[src/rtl/pico_pkg.sv]
// pico_pkg: shared types and widths for the configuration port serial paths
package pico_pkg;
  typedef enum logic {ADDR, DATA} poci_state_t;
  localparam int BYTE_W = 8;
  localparam int BIT_CNT_W = 3;
endpackage

[src/rtl/piso_shift_register.sv]
// piso_shift_register: parallel load, shift left, serial MSB out
module piso_shift_register #(
  parameter int W = 8
) (
  input  logic         clk,
  input  logic         rstn,
  input  logic         load,
  input  logic         shift,
  input  logic [W-1:0] din,
  output logic         dout
);
  logic [W-1:0] r_sr;
  always_ff @(posedge clk or negedge rstn)
    if (!rstn) r_sr <= '0;
    else if (load) r_sr <= din;
    else if (shift) r_sr <= {r_sr[W-2:0], 1'b0};
  assign dout = r_sr[W-1];
endmodule

[src/rtl/poci_tx.sv]
// poci_tx: decodes a read address from serial_in and streams auto-incrementing
// register bytes back on poci, MSB first
module poci_tx
  import pico_pkg::*;
#(
  parameter int DATA_W = BYTE_W
) (
  input  logic              sclk,
  input  logic              rstn,
  input  logic              serial_in,
  input  logic [DATA_W-1:0] rd_data,
  output logic [DATA_W-1:0] rd_addr,
  output logic              poci,
  output logic              poci_oe,
  output logic              byte_done
);
  poci_state_t          r_state, w_next;
  logic [BIT_CNT_W-1:0] r_bit_cnt;
  logic [DATA_W-2:0]    r_addr_sr;
  logic [DATA_W-1:0]    r_rd_addr;
  logic                 r_byte_done;
  logic                 w_last, w_load, w_shift, w_tx_msb;
  always_comb begin
    w_last  = r_bit_cnt == '1;
    w_next  = (r_state == ADDR && w_last) ? DATA : r_state;
    w_load  = r_state == DATA && r_bit_cnt == '0;
    w_shift = r_state == DATA && !w_load;
  end
  always_ff @(posedge sclk or negedge rstn)
    if (!rstn) begin
      r_state     <= ADDR;
      r_bit_cnt   <= '0;
      r_addr_sr   <= '0;
      r_rd_addr   <= '0;
      r_byte_done <= 1'b0;
    end else begin
      r_state     <= w_next;
      r_bit_cnt   <= r_bit_cnt + 1'b1;
      r_byte_done <= r_state == DATA && w_last;
      if (r_state == ADDR) r_addr_sr <= {r_addr_sr[DATA_W-3:0], serial_in};
      if (w_last) r_rd_addr <= (r_state == ADDR) ? {r_addr_sr, serial_in} : r_rd_addr + 1'b1;
    end
  // rd_data is captured once, at the end of bit 0; the MSB bypasses the register
  piso_shift_register #(.W(DATA_W)) u_tx_sr (
    .clk  (sclk),
    .rstn (rstn),
    .load (w_load),
    .shift(w_shift),
    .din  ({rd_data[DATA_W-2:0], 1'b0}),
    .dout (w_tx_msb)
  );
  assign rd_addr   = r_rd_addr;
  assign poci_oe   = r_state == DATA;
  assign poci      = poci_oe && (w_load ? rd_data[DATA_W-1] : w_tx_msb);
  assign byte_done = r_byte_done;
endmodule

[config.mk]
export PLATFORM = asap7
export DESIGN_NAME = poci_tx
export DESIGN_NICKNAME = d
export VERILOG_FILES = /design/src/rtl/pico_pkg.sv /design/src/rtl/piso_shift_register.sv /design/src/rtl/poci_tx.sv
export SDC_FILE = /design/constraint.sdc
export NUM_CORES = 1
export LEC_CHECK = 0
export BUFFER_PORTS_ARGS = -buffer_cell BUFx2_ASAP7_75t_R
export CORE_MARGIN = 1
export CORE_UTILIZATION = 32
export CORNER = WC
export CTS_BUF_LIST = BUFx16f_ASAP7_75t_R
export CTS_CLUSTER_DIAMETER = 40
export DETAILED_ROUTE_END_ITERATION = 8
export PLACE_DENSITY = 0.52
export SETUP_SLACK_MARGIN = 5.0
export SYNTH_ARGS = -nofsm -noshare
export SYNTH_HDL_FRONTEND = slang
export SYNTH_SLANG_ARGS = --single-unit
export TNS_END_PERCENT = 10
[constraint.sdc]
# times in ps, capacitances in fF
create_clock -name sclk -period 400 [get_ports sclk]
set_input_delay 20 -clock sclk [delete_from_list [all_inputs] [get_ports sclk]]
set_output_delay 20 -clock sclk [all_outputs]
set_load 2 [all_outputs]
==> impl_metrics.json, run 1 <==
{
  "status": "completed",
  "clkTransAtPathRegs_ps": 17,
  "routed_wl_um": 370,
  "p_sw_share_pct": 23.5,
  "period_needed_ps": 370,
  "synthTopCellsByArea": "DFFASRHQNx1, NAND2x1, AOI21x1",
  "yosysUniqueCellTypes": 28,
  "finalCritPeriodShare_pct": 92.4,
  "fill_cells": 330,
  "io_buffers": 21,
  "netlist_area_sq_um": 20.8,
  "rr_startpoint": "r_bit_cnt[0]$_DFF_PN0_",
  "drt_pass1_iterations": 3,
  "rows": 29,
  "seqPwrFrac_pct": 41.2,
  "hold_violations": 0,
  "cts_made_buffers": 3,
  "comb_power_share_pct": 8.7,
  "die_area_sq_um": 101,
  "place_hpwl_um": 269,
  "tns_ps": 0,
  "dieHeight_um": 10.1,
  "reg2regPathDepth": 4,
  "finalSetupViolations": 0,
  "cp-start-kind": "flop",
  "yosysWarnings": 1,
  "cts-resized-gates": 1,
  "clock_path_buffers": 2,
  "via_per_inst": 5.63,
  "root_buffer": "BUFx16f",
  "end_kind": "flop",
  "p_leak_nw": 260,
  "slew_viol_final": 0,
  "grt-ovfl-total": 0,
  "worstMarginPinSlew_ps": 185,
  "wire_per_inst_um": 1.48,
  "grt_pass1_vias": 1305,
  "slew_headroom_pct": 42.1,
  "drv_cap": 0,
  "vias": 1408,
  "cp.required_ps": 420,
  "grt_pass1_wl_um": 612,
  "worstHoldPathType": "primary input to async pin",
  "dp.cells": 246,
  "cts_tree": "done",
  "stdcell_count": 250,
  "r2r-end": "rd_addr[7]$_DFFE_PN0P_",
  "critPathKind": "flop to flop",
  "yosysTopAreaCell": "DFFASRHQNx1",
  "fin_nets": 204,
  "syn_avg_cell_area_sq_um": 0.148,
  "place_congestion": 0.506,
  "utilization_pct": 41.8,
  "vdd_drop_max_mv": 1.76,
  "start_util_pct": 33.2,
  "place_area_sq_um": 25.0,
  "drive_above_1_share_pct": 33.3,
  "n_antenna_cell": 0,
  "clkPwrFrac_pct": 50.1,
  "p_int_w": 0.0000965,
  "ys_seq_area_share_pct": 49.2,
  "ant_nets": 0,
  "pin_count": 22,
  "power.density_mw_per_mm2": 4840,
  "syn_inst": 141,
  "crit_fanout": 8,
  "cts.sinks": 27,
  "ys_ff_latch": 27,
  "rsz0062_at_grt": "false",
  "htreeDepth": 1,
  "coreArea_sq_um": 62.6,
  "worstPathArrival_ps": 390,
  "worst_clock_skew_ps": 2.35,
  "hold_buffers": 0,
  "gr-usage-all-layers_pct": 4.78,
  "drt_first_iter_violations": 33,
  "yosysTopAreaCellShare_pct": 49.2,
  "drc": 0,
  "p_switching_w": 0.0000298,
  "fmax_ghz": 2.70,
  "grt_max_degree": 28,
  "r2r_setup_slack_ps": 30,
  "die_w_um": 10.1,
  "final_area_sq_um": 26.1,
  "clock_latency_ps": 52,
  "layout-area-overhead-vs-synth_pct": 25.6,
  "post-cts-setup-buffer-count": 0,
  "worst_hold_slack_ps": 2.54
}
layout by cell type (no fill, tap or decap), types with 4 or more instances in the layout:
cell type    count
INVx1           20
AOI21x1         11
OA21x2           9
AO21x1           7
OA211x2          7
OR3x1            4
TIEHIx1         27
NAND2x1         15
OAI21x1          4
BUFx2           30
DFFASRHQNx1     27
area by class of cell:
class / count / area, sq um / area share, %
clock buffer: 3 / 0.962 / 3.68
timing repair buffer: 31 / 2.33 / 8.92
multi-input combinational: 81 / 8.69 / 33.2
tie: 27 / 1.18 / 4.52
inverter: 22 / 0.991 / 3.79
clock inverter: 1 / 0.0583 / 0.223
tap: 58 / 1.69 / 6.47
sequential: 27 / 10.2 / 39.2
per-stage QoR:
stage	setup WS, ps	power, W
after global placement	34.6	0.0000639
after global routing	18.5	0.000130
after detailed placement	23.2	0.0000640
final	30.2	0.000127
after CTS	6.80	0.000128
after floorplan	32.1	0.0000597
cells by family (layout without fill, tap and decap cells):
logic type | count (synthesis) | count (layout) | synth area share [%]
XOR/XNOR | 2 | 2 | 1.54
AO/OA/AOI/OAI | 44 | 44 | 24.1
other | 1 | 27 | 0.210
buffers and inverters | 32 | 57 | 9.39
flip-flops | 27 | 27 | 49.2
AND/OR/NAND/NOR | 35 | 35 | 15.6
layer usage:
metal | wire, um | share of wire [%] | global-route usage, %
M3 | 174 | 47 | 8.85
M2 | 160 | 43 | 10.9
M7 | 0 | 0 | 0
M5 | 11 | 3.0 | 2.03
M4 | 24 | 6.5 | 1.66
M6 | 0 | 0 | 0
critical path, cell delays in order, from the launching register on:
cell and delay, ps:
DFFASRHQNx1 116, OR3x1 85, OR5x1 80, AOI21x1 20, AO221x2 35
power by group through the flow:
stage	logic, W	registers, W	clock network (W)
after detailed placement	0.0000110	0.0000530	0
after floorplan	0.00000664	0.0000531	0
after CTS	0.0000110	0.0000522	0.0000646
after global routing	0.0000117	0.0000522	0.0000666
final	0.0000110	0.0000522	0.0000634
after global placement	0.0000110	0.0000529	0
cells in the mapped netlist:
cell and number:
AND2x2 3, BUFx3 3, OR4x1 3, OAI22x1 1, AOI22x1 1, TIEHIx1 1, OAI21x1 4, AO21x1 7
BUFx6f 2, BUFx2 4, OR2x2 2, OA21x2 9, XNOR2x2 1, AND3x1 4, NAND2x1 15, OR5x1 2
NOR2x1 1, INVx2 2, AO221x2 3, NOR3x1 1, DFFASRHQNx1 27, INVx1 20, BUFx4f 1, AOI21x1 11
OA211x2 7, OR3x1 4, XOR2x2 1, AO221x1 1
registers in the layout, indices dropped and copies added, names as in the netlist:
register / cells
rd_addr: 8
r_addr_sr: 7
u_tx_sr.r_sr: 7
r_bit_cnt: 3
byte_done: 1
poci_oe: 1
worst max path at each step:
| stage | startpoint | slack, ps | depth (start not counted) | endpoint |
|---|---|---|---|---|
| 2_1_floorplan | rd_addr[0]$_DFFE_PN0P_ | 32 | 5 | rd_addr[7]$_DFFE_PN0P_ |
| 3_3_place_gp | r_bit_cnt[0]$_DFF_PN0_ | 35 | 4 | u_tx_sr.r_sr[5]$_DFFE_PN0P_ |
| 3_5_place_dp | r_bit_cnt[0]$_DFF_PN0_ | 23 | 4 | u_tx_sr.r_sr[2]$_DFFE_PN0P_ |
| 4_1_cts | r_bit_cnt[0]$_DFF_PN0_ | 7 | 4 | poci |
| 5_1_grt | r_bit_cnt[0]$_DFF_PN0_ | 19 | 4 | rd_addr[7]$_DFFE_PN0P_ |
| 6_report | r_bit_cnt[0]$_DFF_PN0_ | 30 | 4 | rd_addr[7]$_DFFE_PN0P_ |
(Power assumes the default switching activity.)
==> run 2: changes to the inputs <==
--- a/config.mk
+++ b/config.mk
@@ -5,11 +5,11 @@
 export SDC_FILE = /design/constraint.sdc
 export NUM_CORES = 1
 export LEC_CHECK = 0
-export BUFFER_PORTS_ARGS = -buffer_cell BUFx2_ASAP7_75t_R
+export BUFFER_PORTS_ARGS = -buffer_cell BUFx4_ASAP7_75t_R
 export CORE_MARGIN = 1
 export CORE_UTILIZATION = 32
 export CORNER = WC
-export CTS_BUF_LIST = BUFx16f_ASAP7_75t_R
+export CTS_BUF_LIST = BUFx8_ASAP7_75t_R
 export CTS_CLUSTER_DIAMETER = 40
 export DETAILED_ROUTE_END_ITERATION = 8
 export PLACE_DENSITY = 0.52
==> run 2 against run 1 <==
  * Worst hold slack better by 11 ps
  * Global-route usage up 0.19 points
  * Sequential cell count unchanged
  * Largest power group is now registers
  * Fmax down 4.6%
  * Sequential power about the same
  * Sequential share of layout area down 0.69 points
  * Die area unchanged
==> impl_metrics.json, run 2 (synthesis results as in run 1) <==
{
  "dp.cells": 247,
  "hold_violations": 0,
  "slew_headroom_pct": 42.5,
  "worstPathArrival_ps": 368,
  "cp.required_ps": 380,
  "fmax_ghz": 2.58,
  "vdd_drop_max_mv": 1.32,
  "die_area_sq_um": 101,
  "drv_cap": 0,
  "cts_made_buffers": 3,
  "place_hpwl_um": 285,
  "end_kind": "output pin",
  "worst_clock_skew_ps": 2.52,
  "cp-start-kind": "flop",
  "period_needed_ps": 388,
  "vias": 1408,
  "drc": 0,
  "gr-usage-all-layers_pct": 4.96,
  "die_w_um": 10.1,
  "grt-ovfl-total": 0,
  "worstHoldPathType": "primary input to flop",
  "layout_common_cells": "DFFASRHQNx1, TIEHIx1, INVx1, BUFx4",
  "stdcell_count": 256,
  "finalSetupViolations": 0,
  "ant_nets": 0,
  "power.density_mw_per_mm2": 3910,
  "grt_pass1_wl_um": 644,
  "via_per_inst": 5.50,
  "clkTransAtPathRegs_ps": 27,
  "critPathKind": "flop to output pin",
  "clock_path_buffers": 2,
  "coreArea_sq_um": 62.6,
  "n_antenna_cell": 0,
  "root_buffer": "BUFx8",
  "start_util_pct": 33.2,
  "layout-area-overhead-vs-synth_pct": 27.9,
  "dieHeight_um": 10.1,
  "finalCritPeriodShare_pct": 96.9,
  "crit_fanout": 15,
  "routed_wl_um": 377,
  "largest_reg_flops": 8,
  "worstMarginPinSlew_ps": 184,
  "status": "completed",
  "clock_latency_ps": 65,
  "cts.sinks": 27,
  "io_buffers": 21,
  "cts_tree": "done",
  "drt_pass1_iterations": 4,
  "htreeDepth": 1,
  "rsz0062_at_grt": "true",
  "drt_first_iter_violations": 36,
  "tns_ps": 0,
  "wire_per_inst_um": 1.47,
  "slew_viol_final": 0,
  "fin_nets": 210,
  "rows": 29,
  "grt_pass1_vias": 1418,
  "place_congestion": 0.522,
  "pin_count": 22,
  "fill_cells": 330,
  "drive_above_1_share_pct": 34.8,
  "p_leak_nw": 272,
  "grt_max_degree": 28
}
run 2: changes by cell type in the layout (fill, tap and decap cells not counted):
cell / before / now
BUFx8: 0 / 3
INVx1: 20 / 21
BUFx4f: 0 / 1
BUFx2: 30 / 15
AND3x4: 1 / 0
BUFx6f: 1 / 0
BUFx4: 0 / 21
OR3x1: 4 / 3
OR3x2: 0 / 1
AND3x1: 3 / 4
INVx2: 3 / 2
BUFx16f: 3 / 0
run 2: layout make-up:
class	count	area [sq um]	share of cell area (%)
well taps	58	1.69	6.36
tie cells	27	1.18	4.44
multi-input cells	81	8.59	32.3
clock buffers	3	0.525	1.97
inverters	22	0.991	3.73
clock inverters	1	0.0437	0.164
repair buffers	37	3.35	12.6
flip-flops and latches	27	10.2	38.5
run 2: worst max-delay path, cell delays in order, from the launching register on:
cell	delay, ps
DFFASRHQNx1	92
AND3x1	48
BUFx4f	45
NAND2x1	17
OA211x2	54
BUFx4	44
run 2: metrics by stage:
| step | util [%] | total power, W | hold slack (ps) | cell area [sq um] | setup slack [ps] |
|---|---|---|---|---|---|
| 5_1_grt | 42.5 | 0.000107 | 16.6 | 26.6 | 5.19 |
| 3_5_place_dp | 41.0 | 0.0000651 | 46.7 | 25.6 | 16.5 |
| 3_3_place_gp | 41.0 | 0.0000650 | 46.2 | 25.6 | 23.6 |
| 6_report | 42.5 | 0.000104 | 14.0 | 26.6 | 12.3 |
| 4_1_cts | 42.5 | 0.000105 | 14.0 | 26.6 | 8.80 |
| 2_1_floorplan | - | 0.0000597 | -8.25 | 21.9 | 32.1 |
run 2: timing repair:
action | CTS | global route
pin swaps | 0 | 0
setup endpoints to repair | 1 | 2
hold buffers | 2 | 0
gates cloned | 0 | 0
hold endpoints to repair | 27 | 0
resized for setup | 0 | 2
setup buffers | 3 | 0
run 2: path summary, 6_finish.rpt:
| kind | end | from | slack (ps) | cells past startpoint |
|---|---|---|---|---|
| worst min-delay path | u_tx_sr.r_sr[1]$_DFFE_PN0P_ | rd_data[0] | 14 | 3 |
| worst max register to register | rd_addr[7]$_DFFE_PN0P_ | r_bit_cnt[0]$_DFF_PN0_ | 16 | 5 |
| worst max-delay path | poci | r_bit_cnt[0]$_DFF_PN0_ | 12 | 5 |
| max in group asynchronous | rd_addr[1]$_DFFE_PN0P_ | rstn | 320 | 3 |
| min in group asynchronous | rd_addr[7]$_DFFE_PN0P_ | rstn | 38 | 3 |
| worst min register to register | u_tx_sr.r_sr[3]$_DFFE_PN0P_ | u_tx_sr.r_sr[3]$_DFFE_PN0P_ | 82 | 1 |
run 2: per-layer routing:
| metal | GRT usage, % | wire (um) | vias to the layer above |
|---|---|---|---|
| M7 | 0 | 0 | - |
| M3 | 9.85 | 185 | 51 |
| M4 | 1.70 | 27 | 10 |
| M1 | - | - | 558 |
| M2 | 10.8 | 154 | 789 |
| M6 | 0 | 0 | 0 |
| M5 | 1.90 | 9 | 0 |
run 2: power by group:
group	internal, W	switching [W]
logic	0.00000602	0.00000617
clock network	0.0000204	0.0000193
registers	0.0000503	0.00000148
==> run 3: changes to the inputs <==
--- a/config.mk
+++ b/config.mk
@@ -7,12 +7,12 @@
 export LEC_CHECK = 0
 export BUFFER_PORTS_ARGS = -buffer_cell BUFx4_ASAP7_75t_R
 export CORE_MARGIN = 1
-export CORE_UTILIZATION = 32
+export CORE_UTILIZATION = 27
 export CORNER = WC
 export CTS_BUF_LIST = BUFx8_ASAP7_75t_R
 export CTS_CLUSTER_DIAMETER = 40
 export DETAILED_ROUTE_END_ITERATION = 8
-export PLACE_DENSITY = 0.52
+export PLACE_DENSITY = 0.46
 export SETUP_SLACK_MARGIN = 5.0
 export SYNTH_ARGS = -nofsm -noshare
 export SYNTH_HDL_FRONTEND = slang
==> run 3 against run 2 <==
  * Cell count up 2.3%
  * Cell area up 0.60%
  * Worst hold slack about the same
  * Sequential share of layout area down 0.23 points
  * Setup slack better by 5.8 ps
  * Power up 0.25%
  * First-iteration DRC count down 33%
  * Clock power about the same
  * Register-to-register slack better by 8 ps
==> impl_metrics.json, run 3 (synthesis results as in run 1) <==
{
  "rsz0062_at_grt": "false",
  "status": "completed",
  "grt_max_degree": 28,
  "coreArea_sq_um": 75.6,
  "clock_path_buffers": 2,
  "cp.buffers_inverters": 2,
  "drt_first_iter_violations": 24,
  "pin_count": 22,
  "cts_tree": "done",
  "p_leak_nw": 272,
  "crit_slowest_cell": "DFFASRHQNx1",
  "critPathKind": "flop to output pin",
  "cp-start-kind": "flop",
  "htreeDepth": 1,
  "largest_reg_flops": 8,
  "drc": 0,
  "grt-ovfl-total": 0,
  "max_stage_delay_ps": 90,
  "dieHeight_um": 10.8,
  "cp.required_ps": 380,
  "finalCritPeriodShare_pct": 95.5,
  "path_delay_family": "flip-flops",
  "power.density_mw_per_mm2": 3890,
  "r2r_setup_slack_ps": 23,
  "place_congestion": 0.525,
  "final_area_sq_um": 26.8,
  "fmax_ghz": 2.62,
  "setup_ws_ps": 18.1,
  "place_area_sq_um": 25.8,
  "vdd_drop_max_mv": 1.12,
  "routed_wl_um": 390,
  "stdcell_count": 262,
  "rows": 32,
  "die_area_sq_um": 116,
  "worst_clock_skew_ps": 2.94,
  "dp_slack_ps": 33.4,
  "n_antenna_cell": 0,
  "root_buffer": "BUFx8",
  "wire_per_inst_um": 1.49,
  "place_hpwl_um": 287,
  "grt_pass1_wl_um": 644,
  "ant_nets": 0,
  "die_w_um": 10.8,
  "dp.cells": 253,
  "gr-usage-all-layers_pct": 4.38,
  "start_util_pct": 27.5,
  "cts.sinks": 27,
  "utilization_pct": 35.4,
  "clkTransAtPathRegs_ps": 27,
  "worstPathArrival_ps": 362,
  "grt_pass1_vias": 1361,
  "crit_path_cell_trace": "AND3x1, BUFx4f, NAND2x1, OA211x2, BUFx4",
  "fin_nets": 210,
  "clock_latency_ps": 66,
  "io_buffers": 21,
  "drive_above_1_share_pct": 34.3,
  "end_kind": "output pin",
  "cts_made_buffers": 3,
  "worstHoldPathType": "primary input to flop",
  "tns_ps": 0,
  "slew_headroom_pct": 41.5,
  "finalSetupViolations": 0,
  "drv_cap": 0,
  "via_per_inst": 5.55,
  "period_needed_ps": 382,
  "layout-area-overhead-vs-synth_pct": 28.7,
  "slew_viol_final": 0,
  "hold_violations": 0,
  "worstMarginPinSlew_ps": 187,
  "vias": 1454,
  "drt_pass1_iterations": 4,
  "crit_fanout": 15,
  "layout_common_cells": "DFFASRHQNx1, TIEHIx1, INVx1, BUFx4"
}
[run 3: cell count changes in the layout (fill, tap and decap cells not counted)]
cell   delta
OR3x1     +1
OR3x2     -1
[run 3: area by class of cell]
type / instances / area, sq um
Tie cell: 27 / 1.18
Tap cell: 64 / 1.87
Multi-Input combinational cell: 81 / 8.57
Inverter: 22 / 0.991
Fill cell: 361 / 48.8
Timing Repair Buffer: 37 / 3.35
Clock inverter: 1 / 0.0437
Clock buffer: 3 / 0.525
Sequential cell: 27 / 10.2
[run 3: path summary, 6_finish.rpt]
kind,start,endpoint,depth (start not counted)
setup / recovery,r_bit_cnt[0]$_DFF_PN0_,poci,5
hold / removal,rd_data[0],u_tx_sr.r_sr[1]$_DFFE_PN0P_,3
setup reg to reg,r_bit_cnt[1]$_DFF_PN0_,rd_addr[7]$_DFFE_PN0P_,5
hold reg to reg,u_tx_sr.r_sr[2]$_DFFE_PN0P_,u_tx_sr.r_sr[2]$_DFFE_PN0P_,1
max in group asynchronous,rstn,r_bit_cnt[2]$_DFF_PN0_,3
min in group asynchronous,rstn,rd_addr[5]$_DFFE_PN0P_,3
[run 3: what timing repair did]
| action | CTS | global route |
|---|---|---|
| resized for setup | 0 | 1 |
| setup endpoints to repair | 1 | 1 |
| setup buffers | 3 | 0 |
| hold buffers | 2 | 0 |
| endpoints found under the hold margin | 27 | 0 |
[run 3: per-layer routing]
| layer | global-route usage, % | vias up | wire (um) |
|---|---|---|---|
| M6 | 0 | 0 | 0 |
| M3 | 8.64 | 59 | 190 |
| M4 | 1.53 | 7 | 29 |
| M5 | 1.30 | 0 | 7 |
| M2 | 9.96 | 830 | 163 |
| M1 | - | 558 | - |
| M7 | 0 | - | 0 |
[run 3: where the power goes]
part	switching [W]	internal, W
registers	0.00000143	0.0000503
clock network	0.0000196	0.0000205
logic	0.00000617	0.00000602
total	0.0000272	0.0000768
[run 3: tightest hold or removal path: stages]
cell and delay (ps):
BUFx4 34, AND3x1 23, AO21x1 27
[run 3: per-stage QoR]
step | hold slack, ps | power, W
6_report | 14.0 | 0.000104
2_1_floorplan | -8.25 | 0.0000597
5_1_grt | 13.9 | 0.000107
4_1_cts | 13.1 | 0.000105
3_3_place_gp | 47.0 | 0.0000650
3_5_place_dp | 47.2 | 0.0000651
